Note: the PDK is modified. The flow below ran on ASAP7 with modified .lib files, in which the cells' delays, pin capacitances and power were randomly rescaled. The results are therefore not those of the original ASAP7. The other PDK files (.lef, .gds, wire RC) are unchanged.

<file path="config.mk">
export PLATFORM = asap7
export DESIGN_NAME = tpu_dma_mc_reader
export DESIGN_NICKNAME = d
export VERILOG_FILES = /design/src/rtl/tpu_dma_mc_reader.sv
export SDC_FILE = /design/constraint.sdc
export NUM_CORES = 1
export LEC_CHECK = 0
export ABC_CLOCK_PERIOD_IN_PS = 3340
export BUFFER_PORTS_ARGS = -buffer_cell BUFx2_ASAP7_75t_R
export CAP_MARGIN = 10
export CORE_UTILIZATION = 35
export CORNER = WC
export DETAILED_ROUTE_END_ITERATION = 8
export PLACE_DENSITY = 0.6
export SLEW_MARGIN = 5
export SYNTH_ARGS = -nofsm -noshare
export SYNTH_HDL_FRONTEND = slang
export SYNTH_SLANG_ARGS = --single-unit
export WC_NLDM_LIB_FILES = /design/modified/asap7sc7p5t_AO_RVT_SS_nldm_211120.lib /design/modified/asap7sc7p5t_INVBUF_RVT_SS_nldm_220122.lib /design/modified/asap7sc7p5t_OA_RVT_SS_nldm_211120.lib /design/modified/asap7sc7p5t_SIMPLE_RVT_SS_nldm_211120.lib /design/modified/asap7sc7p5t_SEQ_RVT_SS_nldm_220123.lib
</file>
<file path="constraint.sdc">
# times in ps, capacitances in fF
create_clock -name clk -period 3340 [get_ports clk]
set_clock_uncertainty 15 [all_clocks]
set_input_delay 167 -clock clk [delete_from_list [all_inputs] [get_ports clk]]
set_output_delay 167 -clock clk [all_outputs]
set_load 0.5 [all_outputs]
</file>
<file path="src/rtl/tpu_dma_mc_reader.sv">
`default_nettype none
// +----------------------------------------------------------------------+
// | Module   : tpu_dma_mc_reader                                         |
// | Brief    : Multi-channel AXI4 read DMA that fills a word-addressed   |
// |            buffer. One burst is in flight at a time and channels     |
// |            are arbitrated round-robin per burst.                     |
// | Options  : define TPU_DMA_4K_SPLIT_EN to keep every burst inside a   |
// |            4096-byte address window.                                 |
// | Revision : 1.0 - initial release                                     |
// +----------------------------------------------------------------------+
module tpu_dma_mc_reader #(
   parameter int ADDR_WIDTH    = 32,
   parameter int DATA_WIDTH    = 32,
   parameter int NUM_CH        = 2,
   parameter int MAX_BURST_LEN = 16,
   parameter int LEN_WIDTH     = 16,
   parameter int BUF_AW        = 16
) (
   input  logic                                      clk,
   input  logic                                      rst,
   input  logic [NUM_CH-1:0]                         ch_start,
   input  logic [NUM_CH*ADDR_WIDTH-1:0]              ch_src_addr,
   input  logic [NUM_CH*BUF_AW-1:0]                  ch_dst_addr,
   input  logic [NUM_CH*LEN_WIDTH-1:0]               ch_len,
   output logic [NUM_CH-1:0]                         ch_busy,
   output logic [NUM_CH-1:0]                         ch_done,
   output logic [NUM_CH-1:0]                         ch_error,
   output logic                                      m_axi_arvalid,
   input  logic                                      m_axi_arready,
   output logic [ADDR_WIDTH-1:0]                     m_axi_araddr,
   output logic [7:0]                                m_axi_arlen,
   output logic [2:0]                                m_axi_arsize,
   output logic [1:0]                                m_axi_arburst,
   input  logic                                      m_axi_rvalid,
   output logic                                      m_axi_rready,
   input  logic [DATA_WIDTH-1:0]                     m_axi_rdata,
   input  logic [1:0]                                m_axi_rresp,
   input  logic                                      m_axi_rlast,
   output logic                                      buf_wr_en,
   output logic [(NUM_CH > 1 ? $clog2(NUM_CH) : 1)-1:0] buf_wr_ch,
   output logic [BUF_AW-1:0]                         buf_wr_addr,
   output logic [DATA_WIDTH-1:0]                     buf_wr_data
);

   localparam int CHW        = (NUM_CH > 1) ? $clog2(NUM_CH) : 1;
   localparam int WORD_BYTES = DATA_WIDTH / 8;
   localparam int SIZE_LOG   = $clog2(WORD_BYTES);

   localparam logic [1:0] S_IDLE = 2'd0;
   localparam logic [1:0] S_ARB  = 2'd1;
   localparam logic [1:0] S_ADDR = 2'd2;
   localparam logic [1:0] S_DATA = 2'd3;

   logic [1:0]            state_q, state_d;
   logic [CHW-1:0]        cur_q, cur_d;
   logic [CHW-1:0]        ptr_q, ptr_d;
   logic [ADDR_WIDTH-1:0] araddr_q, araddr_d;
   logic [7:0]            arlen_q, arlen_d;
   logic                  arvalid_q, arvalid_d;
   logic                  abort_q, abort_d;
   logic [NUM_CH-1:0]     busy_q, busy_d, done_q, done_d, err_q, err_d;
   logic [ADDR_WIDTH-1:0] src_q [NUM_CH];
   logic [ADDR_WIDTH-1:0] src_d [NUM_CH];
   logic [BUF_AW-1:0]     dst_q [NUM_CH];
   logic [BUF_AW-1:0]     dst_d [NUM_CH];
   logic [LEN_WIDTH-1:0]  rem_q [NUM_CH];   // words not yet requested
   logic [LEN_WIDTH-1:0]  rem_d [NUM_CH];
   logic                  wr_en_q, wr_en_d;
   logic [CHW-1:0]        wr_ch_q, wr_ch_d;
   logic [BUF_AW-1:0]     wr_addr_q, wr_addr_d;
   logic [DATA_WIDTH-1:0] wr_data_q, wr_data_d;
   logic                  fin_q, fin_d;     // completion lands one cycle after the last write
   logic [CHW-1:0]        fin_ch_q, fin_ch_d;

   logic [NUM_CH-1:0]     elig;
   logic                  grant_vld;
   logic [CHW-1:0]        grant;
   logic [31:0]           beats;

   // A channel competes for the bus only while it still has words to request
   generate
      for (genvar g = 0; g < NUM_CH; g++) begin : g_elig
         assign elig[g] = busy_q[g] && (rem_q[g] != '0);
      end
   endgenerate

   // Round-robin pick starting at the channel after the last one served
   always_comb begin
      int idx;
      idx       = 0;
      grant_vld = 1'b0;
      grant     = '0;
      for (int k = 0; k < NUM_CH; k++) begin
         idx = int'(ptr_q) + k;
         if (idx >= NUM_CH) idx = idx - NUM_CH;
         if (!grant_vld && elig[idx]) begin
            grant_vld = 1'b1;
            grant     = CHW'(idx);
         end
      end
   end

`ifdef TPU_DMA_4K_SPLIT_EN
   logic [31:0] to4k;
`endif

   // Beat count for the burst the granted channel would issue now
   always_comb begin
      beats = 32'(rem_q[grant]);
      if (beats > 32'(MAX_BURST_LEN)) beats = 32'(MAX_BURST_LEN);
`ifdef TPU_DMA_4K_SPLIT_EN
      to4k = (32'd4096 - {20'd0, src_q[grant][11:0]}) >> SIZE_LOG;
      if (to4k == 32'd0) to4k = 32'd1;
      if (beats > to4k) beats = to4k;
`endif
   end

   // Channel bookkeeping, burst sequencing and buffer-write staging
   always_comb begin
      logic [LEN_WIDTH-1:0] len_i;
      len_i     = '0;
      state_d   = state_q;
      cur_d     = cur_q;
      ptr_d     = ptr_q;
      araddr_d  = araddr_q;
      arlen_d   = arlen_q;
      arvalid_d = arvalid_q;
      abort_d   = abort_q;
      busy_d    = busy_q;
      done_d    = '0;
      err_d     = err_q;
      src_d     = src_q;
      dst_d     = dst_q;
      rem_d     = rem_q;
      wr_en_d   = 1'b0;
      wr_ch_d   = wr_ch_q;
      wr_addr_d = wr_addr_q;
      wr_data_d = wr_data_q;
      fin_d     = 1'b0;
      fin_ch_d  = fin_ch_q;

      if (fin_q) begin
         busy_d[fin_ch_q] = 1'b0;
         done_d[fin_ch_q] = 1'b1;
      end

      // Idle channels accept a start; malformed lengths finish immediately with error
      for (int i = 0; i < NUM_CH; i++) begin
         len_i = ch_len[i*LEN_WIDTH +: LEN_WIDTH];
         if (ch_start[i] && !busy_q[i]) begin
            if ((len_i == '0) || (len_i[SIZE_LOG-1:0] != '0)) begin
               err_d[i]  = 1'b1;
               done_d[i] = 1'b1;
            end else begin
               busy_d[i] = 1'b1;
               err_d[i]  = 1'b0;
               src_d[i]  = ch_src_addr[i*ADDR_WIDTH +: ADDR_WIDTH];
               dst_d[i]  = ch_dst_addr[i*BUF_AW +: BUF_AW];
               rem_d[i]  = len_i >> SIZE_LOG;
            end
         end
      end

      case (state_q)
         S_IDLE: begin
            if (|elig) state_d = S_ARB;
         end
         S_ARB: begin
            if (grant_vld) begin
               cur_d        = grant;
               ptr_d        = (grant == CHW'(NUM_CH - 1)) ? '0 : grant + CHW'(1);
               araddr_d     = src_q[grant];
               arlen_d      = 8'(beats - 32'd1);
               arvalid_d    = 1'b1;
               abort_d      = 1'b0;
               src_d[grant] = src_q[grant] + ADDR_WIDTH'(beats * 32'(WORD_BYTES));
               rem_d[grant] = rem_q[grant] - LEN_WIDTH'(beats);
               state_d      = S_ADDR;
            end else begin
               state_d = S_IDLE;
            end
         end
         S_ADDR: begin
            if (m_axi_arready) begin
               arvalid_d = 1'b0;
               state_d   = S_DATA;
            end
         end
         default: begin
            if (m_axi_rvalid) begin
               if (m_axi_rresp == 2'b00) begin
                  wr_en_d      = 1'b1;
                  wr_ch_d      = cur_q;
                  wr_addr_d    = dst_q[cur_q];
                  wr_data_d    = m_axi_rdata;
                  dst_d[cur_q] = dst_q[cur_q] + BUF_AW'(1);
               end else begin
                  abort_d      = 1'b1;
                  err_d[cur_q] = 1'b1;
               end
               if (m_axi_rlast) begin
                  if ((rem_q[cur_q] == '0) || abort_q || (m_axi_rresp != 2'b00)) begin
                     fin_d        = 1'b1;
                     fin_ch_d     = cur_q;
                     rem_d[cur_q] = '0;
                  end
                  state_d = (|busy_d) ? S_ARB : S_IDLE;
               end
            end
         end
      endcase
   end

   // State registers; reset abandons any burst in flight
   always_ff @(posedge clk or posedge rst) begin
      if (rst) begin
         state_q   <= S_IDLE;
         cur_q     <= '0;
         ptr_q     <= '0;
         araddr_q  <= '0;
         arlen_q   <= '0;
         arvalid_q <= 1'b0;
         abort_q   <= 1'b0;
         busy_q    <= '0;
         done_q    <= '0;
         err_q     <= '0;
         for (int i = 0; i < NUM_CH; i++) begin
            src_q[i] <= '0;
            dst_q[i] <= '0;
            rem_q[i] <= '0;
         end
         wr_en_q   <= 1'b0;
         wr_ch_q   <= '0;
         wr_addr_q <= '0;
         wr_data_q <= '0;
         fin_q     <= 1'b0;
         fin_ch_q  <= '0;
      end else begin
         state_q   <= state_d;
         cur_q     <= cur_d;
         ptr_q     <= ptr_d;
         araddr_q  <= araddr_d;
         arlen_q   <= arlen_d;
         arvalid_q <= arvalid_d;
         abort_q   <= abort_d;
         busy_q    <= busy_d;
         done_q    <= done_d;
         err_q     <= err_d;
         src_q     <= src_d;
         dst_q     <= dst_d;
         rem_q     <= rem_d;
         wr_en_q   <= wr_en_d;
         wr_ch_q   <= wr_ch_d;
         wr_addr_q <= wr_addr_d;
         wr_data_q <= wr_data_d;
         fin_q     <= fin_d;
         fin_ch_q  <= fin_ch_d;
      end
   end

   assign ch_busy       = busy_q;
   assign ch_done       = done_q;
   assign ch_error      = err_q;
   assign m_axi_arvalid = arvalid_q;
   assign m_axi_araddr  = araddr_q;
   assign m_axi_arlen   = arlen_q;
   assign m_axi_arsize  = 3'(SIZE_LOG);
   assign m_axi_arburst = 2'b01;
   assign m_axi_rready  = (state_q == S_DATA);
   assign buf_wr_en     = wr_en_q;
   assign buf_wr_ch     = wr_ch_q;
   assign buf_wr_addr   = wr_addr_q;
   assign buf_wr_data   = wr_data_q;

endmodule
`default_nettype wire

</file>
<file path="asap7_excerpts/config.mk">
# From asap7/config.mk (excerpt)
# The design's config.mk overrides what is set with ?=.
export DONT_USE_CELLS          = *x1p*_ASAP7* *xp*_ASAP7*
export DONT_USE_CELLS          += SDF* ICG*
export PLACE_DENSITY ?= 0.60
export MIN_ROUTING_LAYER       ?= M2
export MIN_CLK_ROUTING_LAYER   ?= M4
export MAX_ROUTING_LAYER       ?= M7
</file>
<file path="asap7_excerpts/tech.lef">
# From asap7/lef/asap7_tech_1x_201209.lef (excerpt)
LAYER M2
  TYPE ROUTING ;
  DIRECTION HORIZONTAL ;
  WIDTH 0.018 ;
  PITCH 0.045 0.036 ;
END M2
LAYER M3
  TYPE ROUTING ;
  DIRECTION VERTICAL ;
  PITCH 0.036 ;
  WIDTH 0.018 ;
END M3
LAYER M4
  TYPE ROUTING ;
  DIRECTION HORIZONTAL ;
  PITCH 0.048 ;
  WIDTH 0.024 ;
END M4
LAYER M5
  TYPE ROUTING ;
  DIRECTION VERTICAL ;
  PITCH 0.048 ;
  WIDTH 0.024 ;
END M5
LAYER M6
  TYPE ROUTING ;
  DIRECTION HORIZONTAL ;
  PITCH 0.064 ;
  WIDTH 0.032 ;
END M6
LAYER M7
  TYPE ROUTING ;
  DIRECTION VERTICAL ;
  PITCH 0.064 ;
  WIDTH 0.032 ;
  TYPE ROUTING ;
  DIRECTION VERTICAL ;
END M7
# From asap7/lef/asap7sc7p5t_28_R_1x_220121a.lef (excerpt)
SITE asap7sc7p5t
  CLASS CORE ;
  SIZE 0.054 BY 0.270 ;
END asap7sc7p5t
</file>
<file path="asap7_excerpts/setRC.tcl">
# From asap7/setRC.tcl (excerpt)
# Resistance in kohm and capacitance in fF, per um of wire. Final timing uses extracted values instead.
set_layer_rc -layer M2 -resistance 4.62311E-02 -capacitance 1.84542E-01
set_layer_rc -layer M3 -resistance 3.63251E-02 -capacitance 1.53955E-01
set_layer_rc -layer M4 -resistance 2.03083E-02 -capacitance 1.89434E-01
set_layer_rc -layer M5 -resistance 1.93005E-02 -capacitance 1.71593E-01
set_layer_rc -layer M6 -resistance 1.18619E-02 -capacitance 1.76146E-01
set_layer_rc -layer M7 -resistance 1.25311E-02 -capacitance 1.47030E-01
set_wire_rc -signal -resistance 3.23151E-02 -capacitance 1.73323E-01
set_wire_rc -clock -resistance 5.13971E-02 -capacitance 1.44549E-01
</file>
<file path="asap7_excerpts/modified/cells.lib">
/* Modified .lib (not the original ASAP7 values) */
/* Excerpt of the modified library that the flow read. It holds, for a selection of cell families,
   the type with the most total area after synthesis of run 1. Some cells of the worst setup path
   after layout of run 1 are included. Some of that path's arcs have their delay table, with only
   the index points near the path's slews and loads. Of an arc's conditions, only those that set its
   delay on the path are kept. Further tables are examples, with their first few index points only.
   All files have the units and conditions of the first. Other cells, attributes and tables are
   omitted. */
/* /design/modified/asap7sc7p5t_AO_RVT_SS_nldm_211120.lib (modified) */
library (asap7sc7p5t_AO_RVT_SS_nldm_211120) {
  delay_model : table_lookup;
  capacitive_load_unit (1,ff);
  leakage_power_unit : "1pW";
  time_unit : "1ps";
  voltage_unit : "1V";
  input_threshold_pct_fall : 50;
  input_threshold_pct_rise : 50;
  nom_voltage : 0.63;
  output_threshold_pct_fall : 50;
  output_threshold_pct_rise : 50;
  slew_lower_threshold_pct_fall : 10;
  slew_lower_threshold_pct_rise : 10;
  slew_upper_threshold_pct_fall : 90;
  slew_upper_threshold_pct_rise : 90;
  lu_table_template (delay_template_7x7_x1) {
    variable_1 : input_net_transition;
    variable_2 : total_output_net_capacitance;
  }
  power_lut_template (power_template_7x7_x1) {
    variable_1 : input_transition_time;
    variable_2 : total_output_net_capacitance;
  }
  cell (AO21x1_ASAP7_75t_R) {
    area : 0.08748;
    leakage_power () {
      value : 765.874;
    }
    pin (Y) {
      direction : output;
      function : "(A1 * A2) + (B)";
      max_capacitance : 46.08;
      timing () {
        related_pin : "A2";
        timing_sense : positive_unate;
        timing_type : combinational;
        cell_fall (delay_template_7x7_x1) {
          index_1 ("40, 80, 160");
          index_2 ("1.44, 2.88");
          values ( \
            "39.5292, 46.8217", \
            "47.0816, 54.6649", \
            "57.2354, 64.9451" \
          );
        }
      }
      internal_power () {
        related_pin : "B";
        when : "(!A1 * !A2)";
        rise_power (power_template_7x7_x1) {
          index_1 ("5, 10, 20");
          index_2 ("0.72, 1.44, 2.88");
          values ( \
            "0.0751363, 0.0776012, 0.0794849", \
            "0.0729599, 0.0755201, 0.0775818", \
            "0.0689583, 0.0712235, 0.0737885" \
          );
        }
      }
    }
    pin (A1) {
      direction : input;
      capacitance : 0.45791;
    }
    pin (A2) {
      direction : input;
      capacitance : 0.470144;
    }
    pin (B) {
      direction : input;
      capacitance : 0.470935;
    }
  }
}
/* /design/modified/asap7sc7p5t_INVBUF_RVT_SS_nldm_220122.lib (modified) */
library (asap7sc7p5t_INVBUF_RVT_SS_nldm_211120) {
  lu_table_template (delay_template_7x7_x1) {
    variable_1 : input_net_transition;
    variable_2 : total_output_net_capacitance;
  }
  power_lut_template (power_template_7x7_x1) {
    variable_1 : input_transition_time;
    variable_2 : total_output_net_capacitance;
  }
  cell (BUFx2_ASAP7_75t_R) {
    area : 0.0729;
    leakage_power () {
      value : 924.091;
    }
    pin (Y) {
      direction : output;
      function : "A";
      max_capacitance : 92.16;
      internal_power () {
        related_pin : "A";
        rise_power (power_template_7x7_x1) {
          index_1 ("5, 10, 20");
          index_2 ("1.44, 2.88, 5.76");
          values ( \
            "0.112286, 0.1174, 0.121403", \
            "0.110734, 0.115677, 0.119722", \
            "0.107318, 0.111507, 0.115777" \
          );
        }
      }
    }
    pin (A) {
      direction : input;
      capacitance : 0.44572;
    }
  }
  cell (BUFx3_ASAP7_75t_R) {
    area : 0.08748;
    pin (Y) {
      direction : output;
      function : "A";
      max_capacitance : 92.16;
      timing () {
        related_pin : "A";
        timing_sense : positive_unate;
        timing_type : combinational;
        cell_fall (delay_template_7x7_x1) {
          index_1 ("20, 40");
          index_2 ("23.04, 46.08");
          values ( \
            "62.639, 96.9993", \
            "68.9035, 103.26" \
          );
        }
      }
    }
    pin (A) {
      direction : input;
      capacitance : 0.517182;
    }
  }
  cell (INVx1_ASAP7_75t_R) {
    area : 0.04374;
    leakage_power () {
      value : 360.651;
    }
    pin (Y) {
      direction : output;
      function : "!A";
      max_capacitance : 46.08;
      timing () {
        related_pin : "A";
        timing_sense : negative_unate;
        timing_type : combinational;
        cell_rise (delay_template_7x7_x1) {
          index_1 ("5, 10, 20");
          index_2 ("0.72, 1.44");
          values ( \
            "14.1092, 20.7651", \
            "16.6218, 23.3236", \
            "21.5982, 28.4409" \
          );
        }
      }
    }
    pin (A) {
      direction : input;
      capacitance : 0.434075;
    }
  }
}
/* /design/modified/asap7sc7p5t_OA_RVT_SS_nldm_211120.lib (modified) */
library (asap7sc7p5t_OA_RVT_SS_nldm_211120) {
  lu_table_template (delay_template_7x7_x1) {
    variable_1 : input_net_transition;
    variable_2 : total_output_net_capacitance;
  }
  cell (OA21x2_ASAP7_75t_R) {
    area : 0.10206;
    leakage_power () {
      value : 1172.97;
    }
    pin (Y) {
      direction : output;
      function : "(A1 * B) + (A2 * B)";
      max_capacitance : 92.16;
      timing () {
        related_pin : "A1";
        timing_sense : positive_unate;
        timing_type : combinational;
        cell_rise (delay_template_7x7_x1) {
          index_1 ("5, 10");
          index_2 ("1.44, 2.88, 5.76");
          values ( \
            "35.3308, 42.1194, 53.9681", \
            "37.1222, 43.9202, 55.7727" \
          );
        }
      }
    }
    pin (A1) {
      direction : input;
      capacitance : 0.379624;
    }
    pin (A2) {
      direction : input;
      capacitance : 0.401764;
    }
    pin (B) {
      direction : input;
      capacitance : 0.39339;
    }
  }
}
/* /design/modified/asap7sc7p5t_SIMPLE_RVT_SS_nldm_211120.lib (modified) */
library (asap7sc7p5t_SIMPLE_RVT_SS_nldm_211120) {
  lu_table_template (delay_template_7x7_x1) {
    variable_1 : input_net_transition;
    variable_2 : total_output_net_capacitance;
  }
  cell (AND2x2_ASAP7_75t_R) {
    area : 0.08748;
    leakage_power () {
      value : 1693.85;
    }
    pin (Y) {
      direction : output;
      function : "(A * B)";
      max_capacitance : 92.16;
      timing () {
        related_pin : "B";
        timing_sense : positive_unate;
        timing_type : combinational;
        cell_rise (delay_template_7x7_x1) {
          index_1 ("40, 80, 160");
          index_2 ("1.44, 2.88, 5.76");
          values ( \
            "47.3769, 54.2055, 66.2971", \
            "58.526, 65.5561, 77.8797", \
            "73.8538, 81.168, 93.2825" \
          );
        }
      }
    }
    pin (A) {
      direction : input;
      capacitance : 0.371422;
    }
    pin (B) {
      direction : input;
      capacitance : 0.407022;
    }
  }
  cell (FAx1_ASAP7_75t_R) {
    area : 0.20412;
    leakage_power () {
      value : 2500.44;
    }
    pin (CON) {
      direction : output;
      function : "(!A * !B) + (!A * !CI) + (!B * !CI)";
      max_capacitance : 46.08;
      timing () {
        related_pin : "B";
        timing_sense : negative_unate;
        timing_type : combinational;
        when : "(!A * CI)";
        cell_rise (delay_template_7x7_x1) {
          index_1 ("20, 40, 80");
          index_2 ("0.72, 1.44, 2.88");
          values ( \
            "52.5538, 66.8153, 95.0359", \
            "61.4905, 75.7436, 103.569", \
            "78.1946, 94.5059, 122.27" \
          );
        }
      }
    }
    pin (SN) {
      direction : output;
      function : "(A * B * !CI) + (A * !B * CI) + (!A * B * CI) + (!A * !B * !CI)";
      max_capacitance : 46.08;
    }
    pin (A) {
      direction : input;
      capacitance : 1.19381;
    }
    pin (B) {
      direction : input;
      capacitance : 1.30624;
    }
    pin (CI) {
      direction : input;
      capacitance : 0.991231;
    }
  }
  cell (NAND2x1_ASAP7_75t_R) {
    area : 0.08748;
    leakage_power () {
      value : 724.129;
    }
    pin (Y) {
      direction : output;
      function : "(!A) + (!B)";
      max_capacitance : 46.08;
      timing () {
        related_pin : "B";
        timing_sense : negative_unate;
        timing_type : combinational;
        cell_fall (delay_template_7x7_x1) {
          index_1 ("40, 80, 160");
          index_2 ("0.72, 1.44");
          values ( \
            "17.6222, 22.6604", \
            "22.5577, 29.4689", \
            "28.3729, 38.0318" \
          );
        }
      }
    }
    pin (A) {
      direction : input;
      capacitance : 0.628931;
    }
    pin (B) {
      direction : input;
      capacitance : 0.628622;
    }
  }
  cell (NOR2x1_ASAP7_75t_R) {
    area : 0.08748;
    leakage_power () {
      value : 1217.28;
    }
    pin (Y) {
      direction : output;
      function : "(!A * !B)";
      max_capacitance : 46.08;
      timing () {
        related_pin : "A";
        timing_sense : negative_unate;
        timing_type : combinational;
        cell_rise (delay_template_7x7_x1) {
          index_1 ("5, 10");
          index_2 ("0.72, 1.44, 2.88");
          values ( \
            "12.9686, 17.2932, 25.848", \
            "14.4864, 18.8431, 27.433" \
          );
        }
      }
    }
    pin (A) {
      direction : input;
      capacitance : 0.639339;
    }
    pin (B) {
      direction : input;
      capacitance : 0.649845;
    }
  }
  cell (OR2x2_ASAP7_75t_R) {
    area : 0.08748;
    leakage_power () {
      value : 993.676;
    }
    pin (Y) {
      direction : output;
      function : "(A) + (B)";
      max_capacitance : 92.16;
    }
    pin (A) {
      direction : input;
      capacitance : 0.316933;
    }
    pin (B) {
      direction : input;
      capacitance : 0.32617;
    }
  }
  cell (OR3x1_ASAP7_75t_R) {
    area : 0.08748;
    pin (Y) {
      direction : output;
      function : "(A) + (B) + (C)";
      max_capacitance : 46.08;
      timing () {
        related_pin : "C";
        timing_sense : positive_unate;
        timing_type : combinational;
        cell_rise (delay_template_7x7_x1) {
          index_1 ("20, 40, 80, 160");
          index_2 ("0.72, 1.44");
          values ( \
            "38.2454, 45.5673", \
            "47.3492, 54.715", \
            "59.8266, 67.2592", \
            "76.9507, 84.7085" \
          );
        }
      }
    }
    pin (A) {
      direction : input;
      capacitance : 0.36795;
    }
    pin (B) {
      direction : input;
      capacitance : 0.342305;
    }
    pin (C) {
      direction : input;
      capacitance : 0.342654;
    }
  }
  cell (TIEHIx1_ASAP7_75t_R) {
    area : 0.04374;
    leakage_power () {
      value : 0.86896;
    }
    pin (H) {
      direction : output;
      function : "1";
    }
  }
  cell (XNOR2x2_ASAP7_75t_R) {
    area : 0.16038;
    leakage_power () {
      value : 1377.58;
    }
    pin (Y) {
      direction : output;
      function : "(A * B) + (!A * !B)";
      max_capacitance : 92.16;
      timing () {
        related_pin : "B";
        timing_sense : negative_unate;
        timing_type : combinational;
        when : "!A";
        cell_fall (delay_template_7x7_x1) {
          index_1 ("20, 40, 80");
          index_2 ("1.44, 2.88, 5.76");
          values ( \
            "77.2131, 84.9383, 97.4193", \
            "84.6843, 92.4222, 104.891", \
            "95.3483, 103.042, 115.508" \
          );
        }
      }
    }
    pin (A) {
      direction : input;
      capacitance : 0.80295;
    }
    pin (B) {
      direction : input;
      capacitance : 0.764324;
    }
  }
}
/* /design/modified/asap7sc7p5t_SEQ_RVT_SS_nldm_220123.lib (modified) */
library (asap7sc7p5t_SEQ_RVT_SS_nldm_220123) {
  lu_table_template (delay_template_7x7) {
    variable_1 : input_net_transition;
    variable_2 : total_output_net_capacitance;
  }
  power_lut_template (passive_power_template_7x1) {
    variable_1 : input_transition_time;
  }
  cell (DFFASRHQNx1_ASAP7_75t_R) {
    area : 0.37908;
    leakage_power () {
      value : 2282.5;
    }
    pin (QN) {
      direction : output;
      function : "IQN";
      max_capacitance : 46.08;
      timing () {
        related_pin : "CLK";
        timing_sense : non_unate;
        timing_type : rising_edge;
        cell_rise (delay_template_7x7) {
          index_1 ("5, 10, 20, 40");
          index_2 ("2.88, 5.76");
          values ( \
            "153.299, 188.556", \
            "156.226, 191.482", \
            "162.116, 197.372", \
            "173.048, 208.317" \
          );
        }
      }
    }
    pin (CLK) {
      direction : input;
      capacitance : 0.329826;
      internal_power () {
        when : "(!D * !RESETN * !SETN * !QN)";
        rise_power (passive_power_template_7x1) {
          index_1 ("5, 10");
          values ( \
            "0.176182, 0.174878" \
          );
        }
      }
    }
    pin (D) {
      direction : input;
      capacitance : 0.401136;
    }
    pin (RESETN) {
      direction : input;
      capacitance : 0.535059;
    }
    pin (SETN) {
      direction : input;
      capacitance : 0.780072;
    }
    ff (IQN,IQNN) {
      clear : "!SETN";
      clocked_on : "CLK";
      next_state : "!D";
      preset : "!RESETN";
    }
  }
}
</file>
(results with the modified .lib)
# [The excerpt's cells in the synthesized netlist of run 1]
[synth_cell_usage] cell="DFFASRHQNx1" n=229 area_um2=86.809
[synth_cell_usage] cell="BUFx2" n=223 area_um2=16.257
[synth_cell_usage] cell="AO21x1" n=183 area_um2=16.009
[synth_cell_usage] cell="OA21x2" n=100 area_um2=10.206
[synth_cell_usage] cell="XNOR2x2" n=51 area_um2=8.179
[synth_cell_usage] cell="NOR2x1" n=88 area_um2=7.698
[synth_cell_usage] cell="INVx1" n=166 area_um2=7.261
[synth_cell_usage] cell="AND2x2" n=79 area_um2=6.911
[synth_cell_usage] cell="NAND2x1" n=78 area_um2=6.823
[synth_cell_usage] cell="OR2x2" n=68 area_um2=5.949
[synth_cell_usage] cell="OR3x1" n=32 area_um2=2.799
[synth_cell_usage] cell="FAx1" n=1 area_um2=0.204
[synth_cell_usage] cell="TIEHIx1" n=1 area_um2=0.044
[synth_cell_usage] cell="other types (24)" n=331 area_um2=38.885
[synth_cell_usage] cell="total" n=1630 area_um2=214.034

# [Cell delays on the worst setup path of the routed design of run 1]
# Loads are pin plus wire capacitance. Wire resistance can move a delay away from a plain table lookup.
[layout_launch] path_kind="register to register" launch_clock_arrival_ps=106.7
[layout_path_arcs] cell="DFFASRHQNx1" pins="CLK->QN" edges="rise->rise" wire_delay_in_ps=0.0 input_slew_ps=17.2 fanout=5 load_fF=3.02 arc_delay_ps=162.1
[layout_path_arcs] cell="AND4x2" pins="A->Y" edges="rise->rise" wire_delay_in_ps=0.2 input_slew_ps=102.1 fanout=3 load_fF=3.12 arc_delay_ps=98.6
[layout_path_arcs] cell="AND4x2" pins="C->Y" edges="rise->rise" wire_delay_in_ps=0.7 input_slew_ps=48.6 fanout=4 load_fF=3.03 arc_delay_ps=82.7
[layout_path_arcs] cell="OR3x1" pins="C->Y" edges="rise->rise" wire_delay_in_ps=0.4 input_slew_ps=46.3 fanout=1 load_fF=0.58 arc_delay_ps=47.9
[layout_path_arcs] cell="BUFx3" pins="A->Y" edges="rise->rise" wire_delay_in_ps=0.0 input_slew_ps=25.1 fanout=38 load_fF=26.03 arc_delay_ps=71.6
[layout_path_arcs] cell="NAND2x1" pins="B->Y" edges="rise->fall" wire_delay_in_ps=6.9 input_slew_ps=130.5 fanout=2 load_fF=1.10 arc_delay_ps=30.8
[layout_path_arcs] cell="BUFx3" pins="A->Y" edges="fall->fall" wire_delay_in_ps=0.0 input_slew_ps=37.9 fanout=32 load_fF=23.67 arc_delay_ps=65.7
[layout_path_arcs] cell="AO21x1" pins="A2->Y" edges="fall->fall" wire_delay_in_ps=5.3 input_slew_ps=87.5 fanout=4 load_fF=2.02 arc_delay_ps=51.0
[layout_path_arcs] cell="OR2x2" pins="A->Y" edges="fall->fall" wire_delay_in_ps=0.3 input_slew_ps=28.0 fanout=1 load_fF=1.36 arc_delay_ps=60.8
[layout_path_arcs] cell="FAx1" pins="B->CON" edges="fall->rise" wire_delay_in_ps=0.1 input_slew_ps=25.3 fanout=4 load_fF=2.88 arc_delay_ps=97.2
[layout_path_arcs] cell="AO32x1" pins="A1->Y" edges="rise->rise" wire_delay_in_ps=0.2 input_slew_ps=166.3 fanout=1 load_fF=0.49 arc_delay_ps=58.4
[layout_path_arcs] cell="AO32x1" pins="B2->Y" edges="rise->rise" wire_delay_in_ps=0.0 input_slew_ps=19.6 fanout=1 load_fF=0.66 arc_delay_ps=33.0
[layout_path_arcs] cell="AO21x1" pins="A2->Y" edges="rise->rise" wire_delay_in_ps=0.1 input_slew_ps=18.8 fanout=2 load_fF=1.55 arc_delay_ps=31.9
[layout_path_arcs] cell="AO22x1" pins="B2->Y" edges="rise->rise" wire_delay_in_ps=0.2 input_slew_ps=27.0 fanout=8 load_fF=5.44 arc_delay_ps=63.0
[layout_path_arcs] cell="AND3x1" pins="A->Y" edges="rise->rise" wire_delay_in_ps=1.0 input_slew_ps=81.3 fanout=7 load_fF=5.08 arc_delay_ps=99.7
[layout_path_arcs] cell="AND2x2" pins="B->Y" edges="rise->rise" wire_delay_in_ps=0.1 input_slew_ps=101.0 fanout=1 load_fF=0.95 arc_delay_ps=60.1
[layout_path_arcs] cell="XNOR2x2" pins="B->Y" edges="rise->fall" wire_delay_in_ps=0.1 input_slew_ps=21.7 fanout=1 load_fF=0.85 arc_delay_ps=74.7
[layout_path_arcs] cell="AOI21x1" pins="A2->Y" edges="fall->rise" wire_delay_in_ps=0.1 input_slew_ps=23.0 fanout=1 load_fF=0.59 arc_delay_ps=17.0
[layout_capture] arrival_time_ps=1328.5 t_required_ps=3378.9 setup_slack_ps=2050.4

(results with the modified .lib)
==> results of run 1 <==
-- registers in the layout, indices dropped and copies added, names as in the netlist, 2 cells and up --
name and cells:
ch_done 2, ch_busy 2, buf_wr_addr 16, buf_wr_data 32, m_axi_araddr 32, src_q 64
state_q 2, rem_q 32, m_axi_arlen 5, dst_q 32, ch_error 2
-- layer usage --
metal / global-route usage, % / wire [um]
M2: 22.32 / 2133
M3: 19.80 / 2848
M4: 2.673 / 670
M5: 2.297 / 243
M6: 0 / 0
M7: 0 / 0
-- cells in the final DEF (no fill, tap or decap), types with 44 or more instances in the layout --
master and count:
INVx1 167, DFFASRHQNx1 229, NAND2x1 78, AO21x1 183, OA21x2 100, OR2x2 68, AND3x1 61, NOR2x1 88
BUFx2 266, OA211x2 44, AO32x1 49, TIEHIx1 231, AND2x2 79, XNOR2x2 51
-- through the flow --
stage	instance area [um^2]	power, mW	hold WS [ps]	setup slack [ps]	std cells
floorplan	224.2	0.3057	98.57	1907	1862
global placement	234.8	0.3291	103.6	2082	2110
detailed placement	234.8	0.3305	106.2	2064	2110
CTS	240.6	0.3737	61.29	2062	2136
global route	240.6	0.3903	55.65	2016	2136
finish	240.6	0.3741	57.42	2050	2136
-- critical path, cell delays in order, from the launching register on --
cell and delay, ps:
DFFASRHQNx1 162, AND4x2 99, AND4x2 83, OR3x1 48
BUFx3 72, NAND2x1 31, BUFx3 66, AO21x1 51
OR2x2 61, FAx1 97, AO32x1 58, AO32x1 33
AO21x1 32, AO22x1 63, AND3x1 100, AND2x2 60
XNOR2x2 75, AOI21x1 17
-- report_power, final --
part / internal [mW] / leakage, nW / switching [mW]
logic: 0.116 / 885 / 0.108
registers: 0.0900 / 312 / 0.0164
clock network: 0.0216 / 59.6 / 0.0202
total: 0.228 / 1260 / 0.145
-- cell families (layout without fill, tap and decap cells) --
group / count (synthesis) / count (layout) / synth area share, %
DFF: 229 / 229 / 40.56
adders and majority gates: 2 / 2 / 0.1567
xor gates and xnor gates: 64 / 64 / 4.796
buffers and inverters: 391 / 483 / 11.12
and+or+nand+nor: 455 / 455 / 19.13
AOI/OAI and AO/OA: 487 / 487 / 24.20
other: 2 / 234 / 0.04087
-- final timing paths --
| kind | to | slack, ps | depth (start not counted) |
|---|---|---|---|
| setup / recovery | src_q[48] | 2050 | 17 |
| hold / removal | buf_wr_data[19] | 57 | 2 |
| setup reg to reg | src_q[48] | 2050 | 17 |
| hold reg to reg | abort_q | 108 | 1 |
| max in group asynchronous | rem_q[24] | 2916 | 4 |
| min in group clk | ch_done[0] | 69 | 2 |
-- area by class of cell --
class                   count  area (um^2)  area share [%]
clock inverters             8       0.5686          0.2364
flip-flops and latches    229        86.81           36.08
tie cells                 234        10.24           4.255
multi-input cells        1008        103.3           42.95
clock buffers              18        5.220           2.170
inverters                 166        7.348           3.055
repair buffers            291        21.75           9.042
well taps                 182        5.307           2.206
==> results.py, run 1 <==
metrics = {
    "pwr": {
        "ir_drop_mv": 0.4447,
        "power.leakage_nw": 1257,
        "power_density_mw_per_mm2": 1555,
    },
    "cts": {
        "ctsRootBufferMaster": "BUFx8",
        "cts_buffers": 17,
        "postCtsSetupBuffers": 0,
        "clk_pin_slew_ps": 17,
        "postCtsHoldBufs": 0,
        "cts.repair.resized": 0,
        "clock_latency_ps": 108,
        "cts_htree_levels": 1,
        "clock_path_buffers": 3,
        "clock_sinks": 229,
        "cts_tree": "built",
    },
    "routing": {
        "vias": 16416,
        "drtAntennaViolNets": 0,
        "wirelength_um": 5895,
        "drc": 0,
        "drtPass1Iterations": 4,
        "viasPerCell": 7.685,
        "avgRoutedWirePerCell_um": 2.760,
        "drt_iter0_drc": 491,
    },
    "layout": {
        "fin_nets": 2117,
        "area_growth_pct": 12.40,
        "n_antenna_cell": 0,
        "drive_above_1_share_pct": 34.65,
        "fillers": 2975,
        "final_util_pct": 39.68,
    },
    "synth": {
        "synth_seq_cells": 229,
        "synthFlopType": "DFFASRHQNx1",
        "async_flop_share_pct": 100.0,
        "synthesis.area_um2": 214.0,
        "syn_inst": 1630,
        "yosysTopAreaCell": "DFFASRHQNx1",
        "syn_area_per_cell_um2": 0.1313,
        "synthTopCellsByCount": "DFFASRHQNx1 (229), BUFx2 (223), AO21x1 (183)",
        "ys_warn_count": 1,
        "ys_types": 37,
        "ys_seq_area_share_pct": 40.56,
        "synthTopCellsByArea": "DFFASRHQNx1 (41%), BUFx2 (7.6%), AO21x1 (7.5%)",
        "yosysMostFrequentCell": "DFFASRHQNx1",
        "netlist.area_leader.share_pct": 40.56,
    },
    "setup_path": {
        "critical_path_class": "reg -> reg",
        "crit_path_max_fanout": 38,
        "r2r-start": "rem_q[21]",
        "end_kind": "flop",
        "startpoint_type": "flop",
        "crit_start": "rem_q[21]",
        "worstPathRequired_ps": 3379,
        "cp.arrival_ps": 1329,
    },
    "die": {
        "die_area_um2": 714.4,
        "core_um2": 606.3,
        "initial_core_util_pct": 35.30,
        "ios": 272,
        "die_y_um": 26.73,
        "num_rows": 91,
        "chipWidth_um": 26.73,
    },
    "timing": {
        "fin_tns_setup_ps": 0,
        "rsz0062_at_grt": "no",
        "maxSlewViolCount": 0,
        "hold_viol": 0,
        "post-route-period-util_pct": 38.61,
        "relSlewSlack_pct": 18.70,
        "fmax_ghz": 0.7754,
        "min_period_ps": 1290,
        "worst_slew_pin_slew_ps": 260.2,
        "setup_violations": 0,
    },
    "grt": {
        "grt_pass1_vias": 14748,
        "gr-usage-all-layers_pct": 9.646,
        "globalRouteOverflowTotal": 0,
        "grt_max_degree": 94,
        "grt_pass1_wl_um": 8657,
    },
    "place": {
        "io_buffers": 266,
        "post-dp-hpwl_um": 4174,
        "gp_congestion": 0.5857,
    },
    "hold_path": {
        "holdCritPathClass": "in -> async",
    },
    "run": {
        "drv_cap": 0,
    },
    "outcome": {
        "status": "finished clean",
    },
}
Note: power is estimated with default switching activity, not from simulation.
==> run 2: changes to the inputs <==
--- a/config.mk
+++ b/config.mk
@@ -5,7 +5,7 @@
 export SDC_FILE = /design/constraint.sdc
 export NUM_CORES = 1
 export LEC_CHECK = 0
-export ABC_CLOCK_PERIOD_IN_PS = 3340
+export ABC_CLOCK_PERIOD_IN_PS = 1230
 export BUFFER_PORTS_ARGS = -buffer_cell BUFx2_ASAP7_75t_R
 export CAP_MARGIN = 10
 export CORE_UTILIZATION = 35
==> constraint.sdc (replaced) <==
# times in ps, capacitances in fF
create_clock -name clk -period 1230 [get_ports clk]
set_clock_uncertainty 15 [all_clocks]
set_input_delay 61.5 -clock clk [delete_from_list [all_inputs] [get_ports clk]]
set_output_delay 61.5 -clock clk [all_outputs]
set_load 0.5 [all_outputs]
(results with the modified .lib)
==> results.py, run 2 (synthesized netlist as in run 1, its figures left out) <==
metrics = {
    "layout": {
        "mostFrequentLayoutCells": "BUFx2 (421), TIEHIx1 (231), DFFASRHQNx1 (229)",
        "regMostFlops": "src_q",
        "drive_above_1_share_pct": 40.43,
        "largest_register_ffs": 64,
        "area_growth_pct": 19.47,
        "n_antenna_cell": 0,
        "fillers": 3009,
        "fin_nets": 2297,
        "final_common_cell": "BUFx2",
    },
    "die": {
        "num_rows": 91,
        "die_area_um2": 714.4,
        "chipWidth_um": 26.73,
        "core_um2": 606.3,
        "die_y_um": 26.73,
        "initial_core_util_pct": 35.30,
        "ios": 272,
    },
    "timing": {
        "maxSlewViolCount": 0,
        "post-route-period-util_pct": 96.63,
        "worst_slew_pin_slew_ps": 258.2,
        "setup_violations": 0,
        "hold_viol": 0,
        "rsz0062_at_grt": "no",
        "fmax_ghz": 0.8413,
        "min_period_ps": 1189,
        "fin_tns_setup_ps": 0,
        "relSlewSlack_pct": 19.31,
    },
    "place": {
        "gp_congestion": 0.5794,
        "io_buffers": 266,
        "post-dp-hpwl_um": 4279,
    },
    "pwr": {
        "ir_drop_mv": 1.851,
        "power_density_mw_per_mm2": 4093,
        "power.leakage_nw": 1362,
        "fin_total_pwr_mw": 1.047,
    },
    "cts": {
        "cts_htree_levels": 1,
        "clock_path_buffers": 3,
        "clk_pin_slew_ps": 18,
        "cts_tree": "built",
        "clock_sinks": 229,
        "cts_buffers": 17,
        "ctsRootBufferMaster": "BUFx8",
        "clock_latency_ps": 109,
        "cts.repair.resized": 0,
    },
    "grt": {
        "gr-usage-all-layers_pct": 9.863,
        "grt_pass1_wl_um": 8953,
        "grt_pass1_vias": 15886,
        "globalRouteOverflowTotal": 0,
        "grt_max_degree": 83,
    },
    "routing": {
        "wl_m3_um": 2961,
        "avgRoutedWirePerCell_um": 2.595,
        "wirelength_um": 6017,
        "drtPass1Iterations": 4,
        "drc": 0,
        "drt_iter0_drc": 524,
        "viasPerCell": 7.445,
        "vias": 17266,
        "wl_m4_um": 627,
        "wl_m2_um": 2193,
        "drtAntennaViolNets": 0,
    },
    "setup_path": {
        "critical_path_class": "reg -> reg",
        "rr_endpoint": "src_q[48]",
        "cp.arrival_ps": 1229,
        "ff2ff_path_depth": 16,
        "startpoint_type": "flop",
        "crit_path_max_fanout": 18,
        "r2r-start": "rem_q[30]",
        "worstPathRequired_ps": 1270,
        "end_kind": "flop",
        "rrSetupSlack_ps": 41,
    },
    "hold_path": {
        "holdCritPathClass": "in -> reg",
        "min_from": "ch_src_addr[53]",
        "hold_end": "src_q[21]",
        "hold_depth": 4,
    },
    "outcome": {
        "status": "finished clean",
    },
    "run": {
        "drv_cap": 0,
    },
}
run 2: changes by cell type in the layout (fill, tap and decap cells not counted), sizes merged:
| cell | before | now |
|---|---|---|
| BUF | 309 | 494 |
| CKINVDC | 0 | 2 |
| INV | 174 | 170 |
run 2: per-layer routing:
| layer | track usage [%] | part of all wire [%] | up-vias |
|---|---|---|---|
| M2 | 22.90 | 36 | 9681 |
| M4 | 2.237 | 10 | 191 |
| M3 | 20.71 | 49 | 1198 |
| M7 | 0 | 0 | - |
| M5 | 2.144 | 3.9 | 2 |
| M6 | 0 | 0 | 0 |
| M1 | - | - | 6194 |
run 2: area by class of cell:
cell class | count | area [um^2] | share of cell area, %
Inverter | 166 | 7.377 | 2.885
Tap cell | 182 | 5.307 | 2.075
Clock buffer | 23 | 6.211 | 2.429
Multi-Input combinational cell | 1008 | 103.3 | 40.41
Timing Repair Buffer | 471 | 35.36 | 13.83
Clock inverter | 6 | 1.079 | 0.4219
Tie cell | 234 | 10.24 | 4.003
Sequential cell | 229 | 86.81 | 33.95
run 2: per-stage QoR:
step           instances  instance area [um^2]  utilization [%]  setup WS (ps)  hold WS [ps]
5_1_grt             2319                 255.7            42.17          8.628        0.1537
3_5_place_dp        2135                 237.1            39.11          45.99         71.95
2_1_floorplan       1862                 224.2                -          78.66         54.89
6_report            2319                 255.7            42.17          41.42         3.720
3_3_place_gp        2135                 237.1            39.11          63.95         71.20
4_1_cts             2301                 254.4            41.96          48.13       0.03084
run 2: worst max path at each step:
| stage | start | slack, ps | to | cells after the start |
|---|---|---|---|---|
| after floorplan | rem_q[27] | 79 | src_q[26] | 13 |
| after global placement | rem_q[30] | 64 | src_q[48] | 16 |
| after detailed placement | rem_q[30] | 46 | src_q[48] | 16 |
| after CTS | rem_q[30] | 48 | src_q[48] | 16 |
| after global routing | rem_q[30] | 9 | src_q[48] | 16 |
| final | rem_q[30] | 41 | src_q[48] | 16 |
run 2: power breakdown:
part	switching (mW)	internal (mW)
registers	0.0399	0.244
logic	0.305	0.328
clock network	0.0580	0.0696
total	0.403	0.642
run 2: critical path: stages, from the launching register on:
cell and delay (ps):
DFFASRHQNx1 153, AND4x1 86, AND4x2 88, NOR3x1 31
BUFx3 46, OR4x1 97, AO22x1 55, OR2x2 65
FAx1 99, AO32x1 58, AO32x1 33, AO21x1 31
AO22x1 39, AND3x1 86, AND2x2 60, XNOR2x2 74
AOI21x1 16
run 2: repair_timing:
item,4_1_cts,5_1_grt
endpoints found under the hold margin,160,19
setup buffers,0,0
hold buffers,137,18
